==> config.mk <==
export PLATFORM = asap7
export DESIGN_NAME = lock_controller
export DESIGN_NICKNAME = d
export VERILOG_FILES = /design/src/rtl/security_pkg.sv /design/src/rtl/rise_detect.sv /design/src/rtl/lock_controller.sv
export SDC_FILE = /design/constraint.sdc
export NUM_CORES = 1
export LEC_CHECK = 0
export BUFFER_PORTS_ARGS = -buffer_cell BUFx2_ASAP7_75t_R
export CAP_MARGIN = 20
export CORE_MARGIN = 1
export CORE_UTILIZATION = 63
export CORNER = BC
export DETAILED_ROUTE_END_ITERATION = 12
export GPL_ROUTABILITY_DRIVEN = 1
export PLACE_DENSITY = 0.83
export SETUP_SLACK_MARGIN = 10.0
export SYNTH_ARGS = -nofsm -noshare
export SYNTH_HDL_FRONTEND = slang
export SYNTH_SLANG_ARGS = --single-unit
export TNS_END_PERCENT = 1
==> constraint.sdc <==
# times in ps, capacitances in fF
create_clock -name clk -period 445 [get_ports clk]
set_clock_uncertainty 10 [all_clocks]
set_input_delay 22.25 -clock clk [delete_from_list [all_inputs] [get_ports clk]]
set_output_delay 22.25 -clock clk [all_outputs]
set_load 5 [all_outputs]
==> src/rtl/security_pkg.sv <==
// Shared lock-controller types and widths; latency: n/a (declarations only).
// Backpressure: n/a.
package security_pkg;

    localparam int PW_WIDTH    = 16;
    localparam int DIGIT_COUNT = 4;

    typedef enum logic [2:0] {
        LOCKED,
        CHECK,
        UNLOCKED,
        SET_PW,
        LOCKOUT
    } lock_state_t;

    // Wide enough to hold the larger of the two dwell counts; never zero bits.
    function automatic int timer_width(input int a, input int b);
        int m;
        m = (a > b) ? a : b;
        return (m > 1) ? $clog2(m) : 1;
    endfunction

endpackage

==> src/rtl/rise_detect.sv <==
// 1-bit rising-edge detector with history reset to 1; combinational rise from registered history.
// Backpressure: none; a level held high yields a single pulse.
module rise_detect (
    input  logic clk,
    input  logic reset,
    input  logic din,
    output logic rise
);

    logic din_q;

    // History resets high so a level already asserted at reset release is not an edge.
    always_ff @(posedge clk) begin
        if (reset) din_q <= 1'b1;
        else       din_q <= din;
    end

    assign rise = din & ~din_q;

endmodule

==> src/rtl/lock_controller.sv <==
// Password lock FSM with attempt counting, lockout alarm and password change; verdict 2 edges after enter.
// Backpressure: none; key edges outside the states that use them are dropped.
module lock_controller
    import security_pkg::*;
#(
    parameter logic [PW_WIDTH-1:0] DEFAULT_PASSWORD = 16'h1234,
    parameter int                  MAX_ATTEMPTS     = 3,
    parameter int                  UNLOCK_CYCLES    = 500,
    parameter int                  LOCKOUT_CYCLES   = 1000
) (
    input  logic                clk,
    input  logic                reset,
    input  logic [PW_WIDTH-1:0] digits,
    input  logic                storageFull,
    input  logic                enter,
    input  logic                newPassword,
    output logic                unlocked,
    output logic                alarm,
    output logic [3:0]          attemptsLeft,
    output logic                badAttempt,
    output logic                pwUpdated,
    output logic                clearEntry
);

    localparam int         TW        = timer_width(UNLOCK_CYCLES, LOCKOUT_CYCLES);
    localparam logic [3:0] MAX_CNT   = 4'(MAX_ATTEMPTS);
    localparam logic [TW-1:0] UNLOCK_LAST  = TW'(UNLOCK_CYCLES - 1);
    localparam logic [TW-1:0] LOCKOUT_LAST = TW'(LOCKOUT_CYCLES - 1);

    lock_state_t         state, state_nxt;
    logic [PW_WIDTH-1:0] password, password_nxt;
    logic [PW_WIDTH-1:0] lat_digits, lat_digits_nxt;
    logic                lat_full, lat_full_nxt;
    logic [3:0]          fail_count, fail_count_nxt, fail_inc;
    logic [TW-1:0]       timer, timer_nxt;
    logic                timer_run;
    logic                bad_nxt, upd_nxt, clr_nxt;
    logic                ent_rise, np_rise;

    rise_detect u_ent_rise (
        .clk   (clk),
        .reset (reset),
        .din   (enter),
        .rise  (ent_rise)
    );

    rise_detect u_np_rise (
        .clk   (clk),
        .reset (reset),
        .din   (newPassword),
        .rise  (np_rise)
    );

    assign fail_inc = fail_count + 4'd1;

    always_ff @(posedge clk) begin
        if (reset) begin
            state      <= LOCKED;
            password   <= DEFAULT_PASSWORD;
            lat_digits <= '0;
            lat_full   <= 1'b0;
            fail_count <= 4'd0;
            timer      <= '0;
            badAttempt <= 1'b0;
            pwUpdated  <= 1'b0;
            clearEntry <= 1'b0;
        end else begin
            state      <= state_nxt;
            password   <= password_nxt;
            lat_digits <= lat_digits_nxt;
            lat_full   <= lat_full_nxt;
            fail_count <= fail_count_nxt;
            timer      <= timer_nxt;
            badAttempt <= bad_nxt;
            pwUpdated  <= upd_nxt;
            clearEntry <= clr_nxt;
        end
    end

    always_comb begin
        state_nxt      = state;
        password_nxt   = password;
        lat_digits_nxt = lat_digits;
        lat_full_nxt   = lat_full;
        fail_count_nxt = fail_count;
        timer_run      = 1'b0;
        bad_nxt        = 1'b0;
        upd_nxt        = 1'b0;
        clr_nxt        = 1'b0;

        case (state)
            LOCKED: begin
                if (ent_rise) begin
                    lat_digits_nxt = digits;
                    lat_full_nxt   = storageFull;
                    clr_nxt        = 1'b1;
                    state_nxt      = CHECK;
                end
            end
            CHECK: begin
                if (lat_full && (lat_digits == password)) begin
                    fail_count_nxt = 4'd0;
                    state_nxt      = UNLOCKED;
                end else begin
                    bad_nxt        = 1'b1;
                    fail_count_nxt = fail_inc;
                    state_nxt      = (fail_inc == MAX_CNT) ? LOCKOUT : LOCKED;
                end
            end
            UNLOCKED: begin
                timer_run = 1'b1;
                // Enter wins over newPassword when both rise together.
                if (ent_rise) begin
                    clr_nxt   = 1'b1;
                    state_nxt = LOCKED;
                end else if (np_rise) begin
                    clr_nxt   = 1'b1;
                    state_nxt = SET_PW;
                end else if (timer == UNLOCK_LAST) begin
                    state_nxt = LOCKED;
                end
            end
            SET_PW: begin
                timer_run = 1'b1;
                if (ent_rise) begin
                    clr_nxt   = 1'b1;
                    state_nxt = LOCKED;
                    if (storageFull) begin
                        password_nxt = digits;
                        upd_nxt      = 1'b1;
                    end
                end else if (timer == UNLOCK_LAST) begin
                    state_nxt = LOCKED;
                end
            end
            LOCKOUT: begin
                timer_run = 1'b1;
                if (timer == LOCKOUT_LAST) begin
                    fail_count_nxt = 4'd0;
                    state_nxt      = LOCKED;
                end
            end
            default: state_nxt = LOCKED;
        endcase

        timer_nxt = ((state_nxt != state) || !timer_run) ? '0 : timer + 1'b1;
    end

    assign unlocked     = (state == UNLOCKED) || (state == SET_PW);
    assign alarm        = (state == LOCKOUT);
    assign attemptsLeft = MAX_CNT - fail_count;

endmodule

Word-level counts from Yosys, hierarchy flattened

Cells that the tools add are included.

Bits in registers: 55
Input port bits: 21
Logic and storage cells: 64

Add/sub/neg operators: 3
Equality and inequality tests: 10
Mux-type cells: 19
Bitwise gates (word level): 7
Reduce and logical (&&, ||, !) cells: 14

Operator list:

| operator                                                           | count |
|---|---|
| 3-bit 2-to-1 mux                                                   | 8 |
| 16-bit == test                                                     | 1 |
| 3-bit one-hot mux with 5 select lines                              | 1 |
| 10-bit by 1-bit adder with 10-bit output (second input constant)   | 1 |
| 10-bit == test (second input constant)                             | 1 |
| 10-bit by 9-bit == test with 1-bit output (second input constant)  | 1 |
| 4-bit 2-to-1 mux                                                   | 2 |
| 4-bit one-hot mux with 2 select lines                              | 1 |
| 3-bit by 2-bit == test with 1-bit output (second input constant)   | 2 |
| 1-bit 2-to-1 mux                                                   | 6 |
| 2-bit OR reduction                                                 | 3 |
| 3-bit OR reduction                                                 | 2 |
| 1-bit NOT                                                          | 5 |
| 4-bit by 1-bit adder with 4-bit output (second input constant)     | 1 |
| 4-bit by 2-bit == test with 1-bit output (second input constant)   | 1 |
| 2-bit AND reduction                                                | 2 |
| 2-bit by 4-bit subtractor with 4-bit output (first input constant) | 1 |
| 3-bit by 1-bit == test with 1-bit output (second input constant)   | 1 |
| 3-bit == test (second input constant)                              | 1 |
| 3-bit zero test                                                    | 1 |
| 3-bit != test                                                      | 1 |
| 3-bit AND reduction                                                | 1 |
| 1-bit bitwise AND                                                  | 2 |
| 1-bit logical OR                                                   | 2 |
| other kinds (5)                                                    | 5 |

Longest topological paths before layout

Gate-level depths: netlist (run 1).

Word-level depth: 8
Depth in mapped cells: 8
Depth with buffers taken out: 5

Modules after synthesis

From an unflattened synthesis (run 1), not the netlist that was laid out.

Cells, all modules: 273
Area, all modules: 37.121 µm²

By module, submodules not included:

| module          | instances | cells each | area each (µm²) | seq. area each (µm²) |
|---|---|---|---|---|
| lock_controller | 1         | 267        | 36.013          | 15.455 |
| rise_detect     | 2         | 3          | 0.554           | 0.292 |

Least setup slack after synthesis (run 1)

No wires, ideal clock.

Kind: register to register
From: register timer[0]
To: register fail_count[3]
Setup time: 5.8 ps
Arrival time: 187.9 ps
Data required time: 429.2 ps
Setup slack: 241.3 ps
Cell stages (with the launch flop): 6
Path through: DFFHQNx1 -> OR3x2 -> OR4x1 -> OA21x2 -> OR4x1 -> AND4x2

Cells in the longest elaborated chain, start to end: 3

Ends and longest elaborated chain:

| what                                                      | line                   | text |
|---|---|---|
| start, declared                                           | lock_controller.sv:35  | `logic [TW-1:0] timer, timer_nxt;` |
| start signal, assigned                                    | lock_controller.sv:73  | `timer <= timer_nxt;` |
| 10-bit == test                                            | lock_controller.sv:138 | `if (timer == LOCKOUT_LAST) begin` |
| 2-bit by 1-bit != test with 1-bit output (no source line) | -                      |  |
| 2-bit AND reduction (no source line)                      | -                      |  |
| end signal, assigned                                      | lock_controller.sv:72  | `fail_count <= fail_count_nxt;` |
| end, declared                                             | lock_controller.sv:34  | `logic [3:0] fail_count, fail_count_nxt, fail_inc;` |

No other way between the ends.
A chain may end at the register's enable or synchronous reset.

Final worst setup path (run 1)

From: register state[1]
To: register password[3]

Cells in the longest elaborated chain, start to end: 2

Ends and longest elaborated chain:

| what                                     | line                  | text |
|---|---|---|
| start, declared                          | lock_controller.sv:30 | `lock_state_t state, state_nxt;` |
| start signal, assigned                   | lock_controller.sv:68 | `state <= state_nxt;` |
| 3-bit by 2-bit == test with 1-bit output | lock_controller.sv:91 | `case (state)` |
| 3-bit AND reduction (no source line)     | -                     |  |
| end signal, assigned                     | lock_controller.sv:69 | `password <= password_nxt;` |
| end, declared                            | lock_controller.sv:31 | `logic [PW_WIDTH-1:0] password, password_nxt;` |

No other way between the ends.

==> impl_metrics.tcl, run 1 <==
set metrics [dict create \
    cts_max_level 2 \
    initial_utilization_pct 64.6 \
    vdd_drop_max_uv 1820 \
    leakagePower_nw 27.0 \
    slew_violations 0 \
    wl_per_cell_um 1.57 \
    nNetsFinal 355 \
    syn_area_um2 37.2 \
    arrival_ps 284 \
    finalHoldViolations 0 \
    startpoint_type "flop" \
    fp.dieH_um 9.68 \
    cp_max_fo 33 \
    numCtsBuffers 5 \
    ys_ff_latch 55 \
    comb_power_share_pct 11.4 \
    grt_use_total_pct 8.77 \
    worstSetupEndpointType "flop" \
    internal_power_uw 232 \
    fin_tns_setup_ps 0 \
    maxCapViolCount 0 \
    hold_path_class "input pin to flop" \
    status "finished clean" \
    firstDrtPassIters 4 \
    rsz0062_at_grt "no" \
    vias 2631 \
    seqPwrFrac_pct 62.6 \
    rows 28 \
    syn2layout_area_growth_pct 17.0 \
    die_area_um2 93.8 \
    grt-ovfl-total 0 \
    cts_resized 0 \
    synth_flop_cell "DFFHQNx1" \
    clockPowerShare_pct 26.0 \
    drive_above_1_share_pct 46.6 \
    avgSynthCellArea_um2 0.138 \
    fmax_mhz 3830 \
    first_iter_violations 55 \
    fillers 304 \
    core_region_area_um2 57.6 \
    synth_warnings 1 \
    critPathKind "flop to flop" \
    cts_tree "built" \
    synthCells 270 \
    finalWirelength_um 612 \
    synth.yosys.seq_area_share_pct 43.1 \
    clk_pin_slew_ps 34 \
    root_buffer "BUFx2" \
    maxSlewHeadroom_pct 35.5 \
    clock_sinks 55 \
    grt_pass1_vias 2542 \
    dp_hpwl_um 396 \
    gp_routability_congestion 0.542 \
    diodes 0 \
    port_buffers 29 \
    grt_pass1_wl_um 1050 \
    grt_max_degree 37 \
    synth_cell_types 30 \
    period_needed_ps 261 \
    drc_errors 0 \
    clock_latency_ps 45 \
    syn-num-nets 291 \
    ys_async_sr_fraction_pct 0 \
    dp_slack_ps 191 \
    p_per_area_mw_per_mm2 7120 \
    critPathRequiredTime_ps 468 \
    setup_slack_ps 184 \
    clockBufferDepth 2 \
    via_per_inst 6.73 \
    drtAntennaViolNets 0 \
    min_period_over_period_pct 58.6 \
    p_sw_share_pct 25.0 \
    p_switching_uw 77.5 \
    worstMarginPinSlew_ps 206 \
    ios 30 \
    dieWidth_um 9.68 \
    setup-violations-final 0 \
]
==> cell usage after synthesis (2+ instances only) <==
library cell | count | area [um^2]
DFFHQNx1 | 55 | 16.0
OAI21x1 | 7 | 0.816
OA211x2 | 30 | 3.50
AOI21x1 | 2 | 0.233
XNOR2x2 | 5 | 0.802
OR3x1 | 9 | 0.787
AND2x2 | 3 | 0.262
INVx1 | 23 | 1.01
OAI22x1 | 2 | 0.292
OR2x2 | 9 | 0.787
AND5x1 | 3 | 0.350
AND4x2 | 4 | 0.467
NOR2x1 | 3 | 0.262
OR5x1 | 3 | 0.350
XOR2x2 | 13 | 2.08
BUFx3 | 5 | 0.437
AND4x1 | 8 | 0.816
OR4x1 | 8 | 0.816
BUFx2 | 11 | 0.802
AO21x1 | 9 | 0.787
NAND2x1 | 40 | 3.50
AND3x1 | 4 | 0.350
AO22x1 | 2 | 0.262
OA21x2 | 6 | 0.612
==> cells by family after synthesis <==
logic type / share of synthesized area, %
buf+inv: 6.04
compound gates: 18.3
flops: 43.1
simple gates: 24.7
xor+xnor: 7.76
==> critical path, stage by stage, from the launching register on <==
cell and delay [ps]:
DFFHQNx1 50, INVx1 21, NAND2x1 11, OR4x1 98, NAND2x1 27, OA211x2 24
==> power by group through the flow <==
stage                     registers (mW)  clock network, mW  logic [mW]
after global placement             0.201                  0      0.0264
after detailed placement           0.201                  0      0.0266
after CTS                          0.194             0.0812      0.0349
after global routing               0.194             0.0853      0.0367
final                              0.194             0.0806      0.0352
after floorplan                    0.201                  0      0.0207
==> placed cells by master (no fill, tap or decap), drive strengths merged <==
cell	n
OA21	6
OR4	8
XOR2	13
OAI22	2
XNOR2	5
INV	25
OR2	10
OR5	3
NOR2	3
AO221	1
AND2	3
AO222	1
AND4	12
AND3	5
OAI21	7
DFFHQN	55
BUF	79
OR3	11
NAND2	40
OA211	30
AO22	2
AND5	3
AOI21	2
AO21	9
==> final timing paths <==
| path | slack (ps) | startpoint | endpoint | cells after the start |
|---|---|---|---|---|
| max | 184 | state[1] | password[3] | 5 |
| min | 8 | enter | clearEntry | 4 |
| max reg2reg | 184 | state[1] | password[3] | 5 |
| min reg2reg | 40 | password[4] | password[4] | 2 |
==> metrics by stage <==
step	utilization, %	instances	hold WS [ps]	power, mW	cell area, um^2
final	75.6	391	8.02	0.310	43.5
after global placement	69.1	340	31.3	0.227	39.8
after floorplan	-	270	17.5	0.221	37.2
after CTS	75.6	391	5.82	0.310	43.5
after detailed placement	69.1	340	31.3	0.227	39.8
after global routing	75.6	391	5.56	0.316	43.5
==> what timing repair did <==
action,4_1_cts,5_1_grt
endpoints found under the setup margin,0,0
hold buffers,43,0
setup buffers,0,0
endpoints found under the hold margin,39,0
==> layer usage <==
metal  part of all wire [%]  wire length [um]  track usage (%)  vias up
M1                        -                 -                -     1071
M2                       39               236             19.1     1417
M3                       50               305             17.8      117
M4                      7.0                43             2.25       26
M5                      4.2                26             3.43        0
M6                        0                 0                0        0
M7                        0                 0                0        -
==> state kept, by name, summed over array words and instances, names as in the netlist, 3 cells and up <==
register	flops
fail_count	4
password	16
state	3
timer	10
lat_digits	16
==> final cells by class <==
class / count / area (um^2) / area share, %
clock inverter: 2 / 0.146 / 0.335
sequential: 55 / 16.0 / 36.9
timing repair buffer: 73 / 5.34 / 12.3
inverter: 23 / 1.01 / 2.31
tap: 56 / 1.63 / 3.75
multi-input combinational: 176 / 18.9 / 43.5
clock buffer: 6 / 0.437 / 1.01
Note: power is estimated with default switching activity, not from simulation.
==> run 2, diff against run 1 <==
--- a/config.mk
+++ b/config.mk
@@ -5,14 +5,15 @@
 export SDC_FILE = /design/constraint.sdc
 export NUM_CORES = 1
 export LEC_CHECK = 0
+export ABC_AREA = 1
 export BUFFER_PORTS_ARGS = -buffer_cell BUFx2_ASAP7_75t_R
 export CAP_MARGIN = 20
 export CORE_MARGIN = 1
-export CORE_UTILIZATION = 63
+export CORE_UTILIZATION = 53
 export CORNER = BC
 export DETAILED_ROUTE_END_ITERATION = 12
 export GPL_ROUTABILITY_DRIVEN = 1
-export PLACE_DENSITY = 0.83
+export PLACE_DENSITY = 0.74
 export SETUP_SLACK_MARGIN = 10.0
 export SYNTH_ARGS = -nofsm -noshare
 export SYNTH_HDL_FRONTEND = slang
==> constraint.sdc (replaced) <==
# times in ps, capacitances in fF
create_clock -name clk -period 240 [get_ports clk]
set_clock_uncertainty 10 [all_clocks]
set_input_delay 12 -clock clk [delete_from_list [all_inputs] [get_ports clk]]
set_output_delay 12 -clock clk [all_outputs]
set_load 5 [all_outputs]
==> run 2 against run 1 <==
Net effect:
- sequential share of layout area decreased by 3.6 points
- critical path type unchanged
- utilization decreased by 11 points
- die area increased by 23%
- non-clock buffer count increased by 20
- register-to-register slack got worse by 150 ps
- routed wire length increased by 7.4%
- final cell count increased by 15%
- first-iteration DRC count increased by 40%
- largest cell class unchanged
- global-route usage decreased by 1.2 points
- design area increased by 11%
- clock power increased by 75%
- power increased by 86%
- largest power group unchanged
==> impl_metrics.tcl, run 2 <==
set metrics [dict create \
    maxCapViolCount 0 \
    maxSlewHeadroom_pct 80.2 \
    grt_pass1_vias 2615 \
    m3_usage_pct 15.2 \
    final_cell_mix "BUFx2, DFFHQNx1, INVx1, OA21x2, NAND2x1" \
    cp_max_fo 4 \
    gp_routability_congestion 0.516 \
    slew_violations 0 \
    numCtsBuffers 5 \
    dieWidth_um 10.7 \
    firstDrtPassIters 3 \
    design_area_um2 48.2 \
    critPathKind "flop to flop" \
    p_sw_share_pct 24.9 \
    layout_commonest_cell "BUFx2" \
    startpoint_type "flop" \
    finalHoldViolations 0 \
    setup.worst_path.start "timer[0]" \
    port_buffers 29 \
    use_m2_pct 17.4 \
    vias 2721 \
    syn-num-nets 321 \
    grtUsagem4_pct 2.55 \
    setup-violations-final 0 \
    clk_pin_slew_ps 35 \
    postCtsSetupBuffers 0 \
    synth.yosys.seq_area_share_pct 39.7 \
    reg_top3 "lat_digits (16), password (16), timer (10)" \
    slowest_delay_ps 49 \
    hold_path_class "input pin to flop" \
    fp.dieH_um 10.7 \
    timing.rr.start "timer[0]" \
    nNetsFinal 407 \
    cts_max_level 2 \
    synth_top_area_cell "DFFHQNx1" \
    drive_above_1_share_pct 45.3 \
    cts_resized 0 \
    via_per_inst 6.05 \
    m4_length_um 53 \
    status "finished clean" \
    cp_common_cell "NOR2x1" \
    seqPwrFrac_pct 62.1 \
    fmax_mhz 4790 \
    grt-ovfl-total 0 \
    synth_cell_types 32 \
    initial_utilization_pct 53.8 \
    ys_ff_latch 55 \
    min_from "digits[2]" \
    grt_use_total_pct 7.52 \
    period_needed_ps 209 \
    clock_sinks 55 \
    placed_area_um2 43.3 \
    first_iter_violations 77 \
    synth_top_area_share_pct 39.7 \
    p_switching_uw 143 \
    clockPowerShare_pct 24.6 \
    root_buffer "BUFx2" \
    worstSetupEndpointType "flop" \
    dp_hpwl_um 448 \
    comb_power_share_pct 13.3 \
    synth_warnings 1 \
    slowest_stage "DFFHQNx1" \
    clockBufferDepth 2 \
    ys_async_sr_fraction_pct 0 \
    yosys.cell_count.top_type "DFFHQNx1" \
    wl_per_cell_um 1.46 \
    synth_flop_cell "DFFHQNx1" \
    yosys-top-cells-area "DFFHQNx1, OA21x2, XOR2x2" \
    p_per_area_mw_per_mm2 11900 \
    vdd_drop_max_uv 3060 \
    clock_latency_ps 43 \
    core_region_area_um2 75.1 \
    grt_pass1_wl_um 1120 \
    grt-busiest-layer "M2" \
    synth_common_cells "DFFHQNx1, INVx1, OA21x2" \
    die_area_um2 115 \
    avgSynthCellArea_um2 0.135 \
    ios 30 \
    rsz0062_at_grt "no" \
    syn2layout_area_growth_pct 19.2 \
    critPathRequiredTime_ps 262 \
    hold_buffers 59 \
    drc_errors 0 \
    m3_length_um 313 \
    internal_power_uw 432 \
    grt_max_degree 31 \
    rows 32 \
    drtAntennaViolNets 0 \
    synthCells 300 \
    cts_tree "built" \
    min_period_over_period_pct 87.0 \
    arrival_ps 231 \
    diodes 0 \
    worstPathCellList "NOR2x1 -> AND2x2 -> NAND2x1 -> NOR3x2 -> NOR2x1 -> XOR2x2 -> NAND2x1 -> NOR2x1" \
    fin_tns_setup_ps 0 \
    syn_area_um2 40.4 \
    drt-m2-wl_um 277 \
    finalWirelength_um 657 \
    worstMarginPinSlew_ps 63.5 \
    leakagePower_nw 29.4 \
]
-- run 2: cell types whose count changed after synthesis, sizes merged, moves of 7 or more --
| cell | previous run | this run |
|---|---|---|
| INV | 23 | 43 |
| OR2 | 10 | 3 |
| NAND2 | 40 | 22 |
| AO21 | 9 | 16 |
| OA211 | 30 | 5 |
| NOR3 | 0 | 13 |
| OA21 | 6 | 35 |
| AOI21 | 2 | 13 |
| OR4 | 8 | 1 |
| NOR2 | 3 | 22 |
| AND4 | 12 | 2 |
| OR3 | 11 | 1 |
-- run 2: worst paths after layout --
check             slack, ps  cells past startpoint             to
setup / recovery         31                      8  fail_count[0]
setup reg to reg         31                      8  fail_count[0]
hold reg to reg          29                      1    password[1]
hold / removal            1                      4  lat_digits[2]
-- run 2: kinds of logic (layout without fill, tap and decap cells) --
logic type | count (synthesis) | after routing | share of synthesized area [%]
buffers and inverters | 57 | 143 | 8.33
and+or+nand+nor | 84 | 84 | 22.2
DFF | 55 | 55 | 39.7
AOI/OAI and AO/OA | 87 | 87 | 23.0
xor gates and xnor gates | 17 | 17 | 6.74
-- run 2: cell type report --
class | count | area [um^2]
Clock buffer | 6 | 0.437
Tap cell | 64 | 1.87
Sequential cell | 55 | 16.0
Fill cell | 403 | 26.9
Timing Repair Buffer | 93 | 6.84
Inverter | 43 | 1.94
Multi-Input combinational cell | 188 | 21.0
Clock inverter | 1 | 0.0729
-- run 2: power by group through the flow --
stage | Combinational [mW] | Clock [mW] | Sequential, mW
2_1_floorplan | 0.0463 | 0 | 0.370
3_3_place_gp | 0.0568 | 0 | 0.370
3_5_place_dp | 0.0567 | 0 | 0.370
4_1_cts | 0.0757 | 0.144 | 0.357
5_1_grt | 0.0797 | 0.152 | 0.358
6_report | 0.0765 | 0.141 | 0.357
-- run 2: layer usage --
metal | share of wire (%) | up-vias
M4 | 8.1 | 15
M7 | 0 | -
M1 | - | 1145
M3 | 48 | 103
M5 | 1.8 | 0
M2 | 42 | 1458
M6 | 0 | 0
-- run 2: per-stage QoR --
stage                     utilization [%]  total power [mW]  setup slack (ps)  hold slack (ps)  cells
final                                64.2             0.575              31.2             1.19    450
after global routing                 64.2             0.589              21.8            0.422    450
after CTS                            64.1             0.577              30.3            0.424    449
after detailed placement             57.7             0.427              34.5             20.1    383
after global placement               57.7             0.427              37.1             20.1    383
after floorplan                         -             0.417              41.4             7.24    300
-- run 2: critical path, delay by kind of cell (launching register included) --
family / cells / cell delay [ps]
simple gates: 7 / 110
xor+xnor: 1 / 29
flops: 1 / 49
==> run 3, diff against run 2 <==
--- a/config.mk
+++ b/config.mk
@@ -8,7 +8,7 @@
 export ABC_AREA = 1
 export BUFFER_PORTS_ARGS = -buffer_cell BUFx2_ASAP7_75t_R
 export CAP_MARGIN = 20
-export CORE_MARGIN = 1
+export CORE_MARGIN = 2.5
 export CORE_UTILIZATION = 53
 export CORNER = BC
 export DETAILED_ROUTE_END_ITERATION = 12
==> run 3 against run 2 <==
Net effect:
- sequential cell count unchanged
- non-clock buffer count down 1
- via count up 0.29%
- worst hold slack better by 1.1 ps
==> impl_metrics.tcl, run 3 (synthesis gave the netlist of run 2 again) <==
set metrics [dict create \
    port_buffers 29 \
    drc_errors 0 \
    comb_power_share_pct 12.7 \
    fmax_mhz 4800 \
    gp_routability_congestion 0.527 \
    maxSlewHeadroom_pct 80.6 \
    initial_utilization_pct 55.6 \
    fin_tns_setup_ps 0 \
    leakagePower_nw 29.5 \
    dp.cells 381 \
    firstDrtPassIters 4 \
    cts_tree "built" \
    via_per_inst 6.09 \
    rows 31 \
    final_cell_mix "BUFx2, DFFHQNx1, INVx1, OA21x2, NAND2x1" \
    rsz0062_at_grt "no" \
    drt-m2-wl_um 275 \
    cp_max_fo 4 \
    numCtsBuffers 5 \
    grt_pass1_vias 2717 \
    cts_resized 0 \
    critPathKind "flop to flop" \
    grt_use_total_pct 4.69 \
    fp.dieH_um 13.7 \
    arrival_ps 231 \
    p_per_area_mw_per_mm2 12500 \
    grt-ovfl-total 0 \
    seqPwrFrac_pct 58.9 \
    p_sw_share_pct 23.7 \
    grt_pass1_wl_um 1210 \
    layoutNonFillerInstCount 448 \
    startpoint_type "flop" \
    nNetsFinal 406 \
    postCtsSetupBuffers 0 \
    finalWirelength_um 708 \
    m4_length_um 51 \
    vdd_drop_max_uv 4520 \
    root_buffer "BUFx2" \
    clockBufferDepth 2 \
    period_needed_ps 208 \
    p_switching_uw 143 \
    ios 30 \
    cts_max_level 2 \
    status "finished clean" \
    min_period_over_period_pct 86.8 \
    slew_violations 0 \
    reg_top3 "lat_digits (16), password (16), timer (10)" \
    clock_latency_ps 42 \
    dp_hpwl_um 492 \
    drive_above_1_share_pct 45.3 \
    fillers 406 \
    diodes 0 \
    drtAntennaViolNets 0 \
    dieWidth_um 13.7 \
    worstSetupEndpointType "flop" \
    hold_path_class "input pin to flop" \
    layout_commonest_cell "BUFx2" \
    die_area_um2 189 \
    clock_sinks 55 \
    clockPowerShare_pct 28.4 \
    worstMarginPinSlew_ps 62.0 \
    internal_power_uw 463 \
    core_region_area_um2 72.8 \
    grt_max_degree 31 \
    critPathRequiredTime_ps 262 \
    wl_per_cell_um 1.58 \
    syn2layout_area_growth_pct 19.5 \
    setup-violations-final 0 \
    maxCapViolCount 0 \
    m3_length_um 351 \
    vias 2729 \
    first_iter_violations 64 \
    clk_pin_slew_ps 34 \
    finalHoldViolations 0 \
]
run 3: cell types whose count changed in the layout (fill, tap and decap cells not counted), sizes merged:
cell,previous run,this run
BUF,99,100
INV,44,43
run 3: path summary, 6_finish.rpt:
check / start / to / slack [ps] / cells after the start
max: timer[0] / fail_count[0] / 32 / 8
min: digits[10] / lat_digits[10] / 2 / 4
max reg2reg: timer[0] / fail_count[0] / 32 / 8
min reg2reg: password[0] / password[0] / 29 / 1
run 3: repair_timing:
item | CTS | global route
hold buffers | 59 | 0
endpoints found under the hold margin | 39 | 0
endpoints found under the setup margin | 0 | 0
run 3: metal layers:
| metal | up-vias | global-route usage (%) | part of all wire (%) |
|---|---|---|---|
| M1 | 1144 | - | - |
| M5 | 0 | 1.55 | 4.1 |
| M2 | 1458 | 9.98 | 39 |
| M6 | 0 | 0 | 0 |
| M4 | 22 | 1.75 | 7.2 |
| M7 | - | 0 | 0 |
| M3 | 105 | 9.43 | 50 |
run 3: final cells by class:
| cell class | count | area [um^2] | area share (%) |
|---|---|---|---|
| tap | 62 | 1.81 | 3.74 |
| inverter | 43 | 1.94 | 4.01 |
| clock buffer | 8 | 0.744 | 1.54 |
| sequential | 55 | 16.0 | 33.2 |
| timing repair buffer | 92 | 6.77 | 14.0 |
| multi-input combinational | 188 | 21.0 | 43.5 |
run 3: per-stage QoR:
| step | worst slack (ps) | util (%) | hold WS, ps | area (um^2) | total power, mW |
|---|---|---|---|---|---|
| floorplan | 41.4 | - | 7.24 | 40.4 | 0.417 |
| global placement | 37.0 | 59.5 | 20.2 | 43.3 | 0.427 |
| detailed placement | 34.0 | 59.5 | 20.3 | 43.3 | 0.427 |
| CTS | 30.7 | 66.4 | 1.42 | 48.3 | 0.608 |
| global route | 21.9 | 66.4 | 1.43 | 48.3 | 0.621 |
| finish | 31.7 | 66.4 | 2.33 | 48.3 | 0.606 |
run 3: power by group through the flow:
| stage | clock network [mW] | registers, mW | logic (mW) |
|---|---|---|---|
| floorplan | 0 | 0.370 | 0.0463 |
| global placement | 0 | 0.370 | 0.0567 |
| detailed placement | 0 | 0.370 | 0.0569 |
| CTS | 0.174 | 0.357 | 0.0768 |
| global route | 0.182 | 0.358 | 0.0808 |
| finish | 0.172 | 0.357 | 0.0770 |
run 3: critical path, cell delays in order, from the launching register on:
cell and delay, ps:
DFFHQNx1 49, NOR2x1 20, AND2x2 22, NAND2x1 17, NOR3x2 16, NOR2x1 19
XOR2x2 29, NAND2x1 7, NOR2x1 9
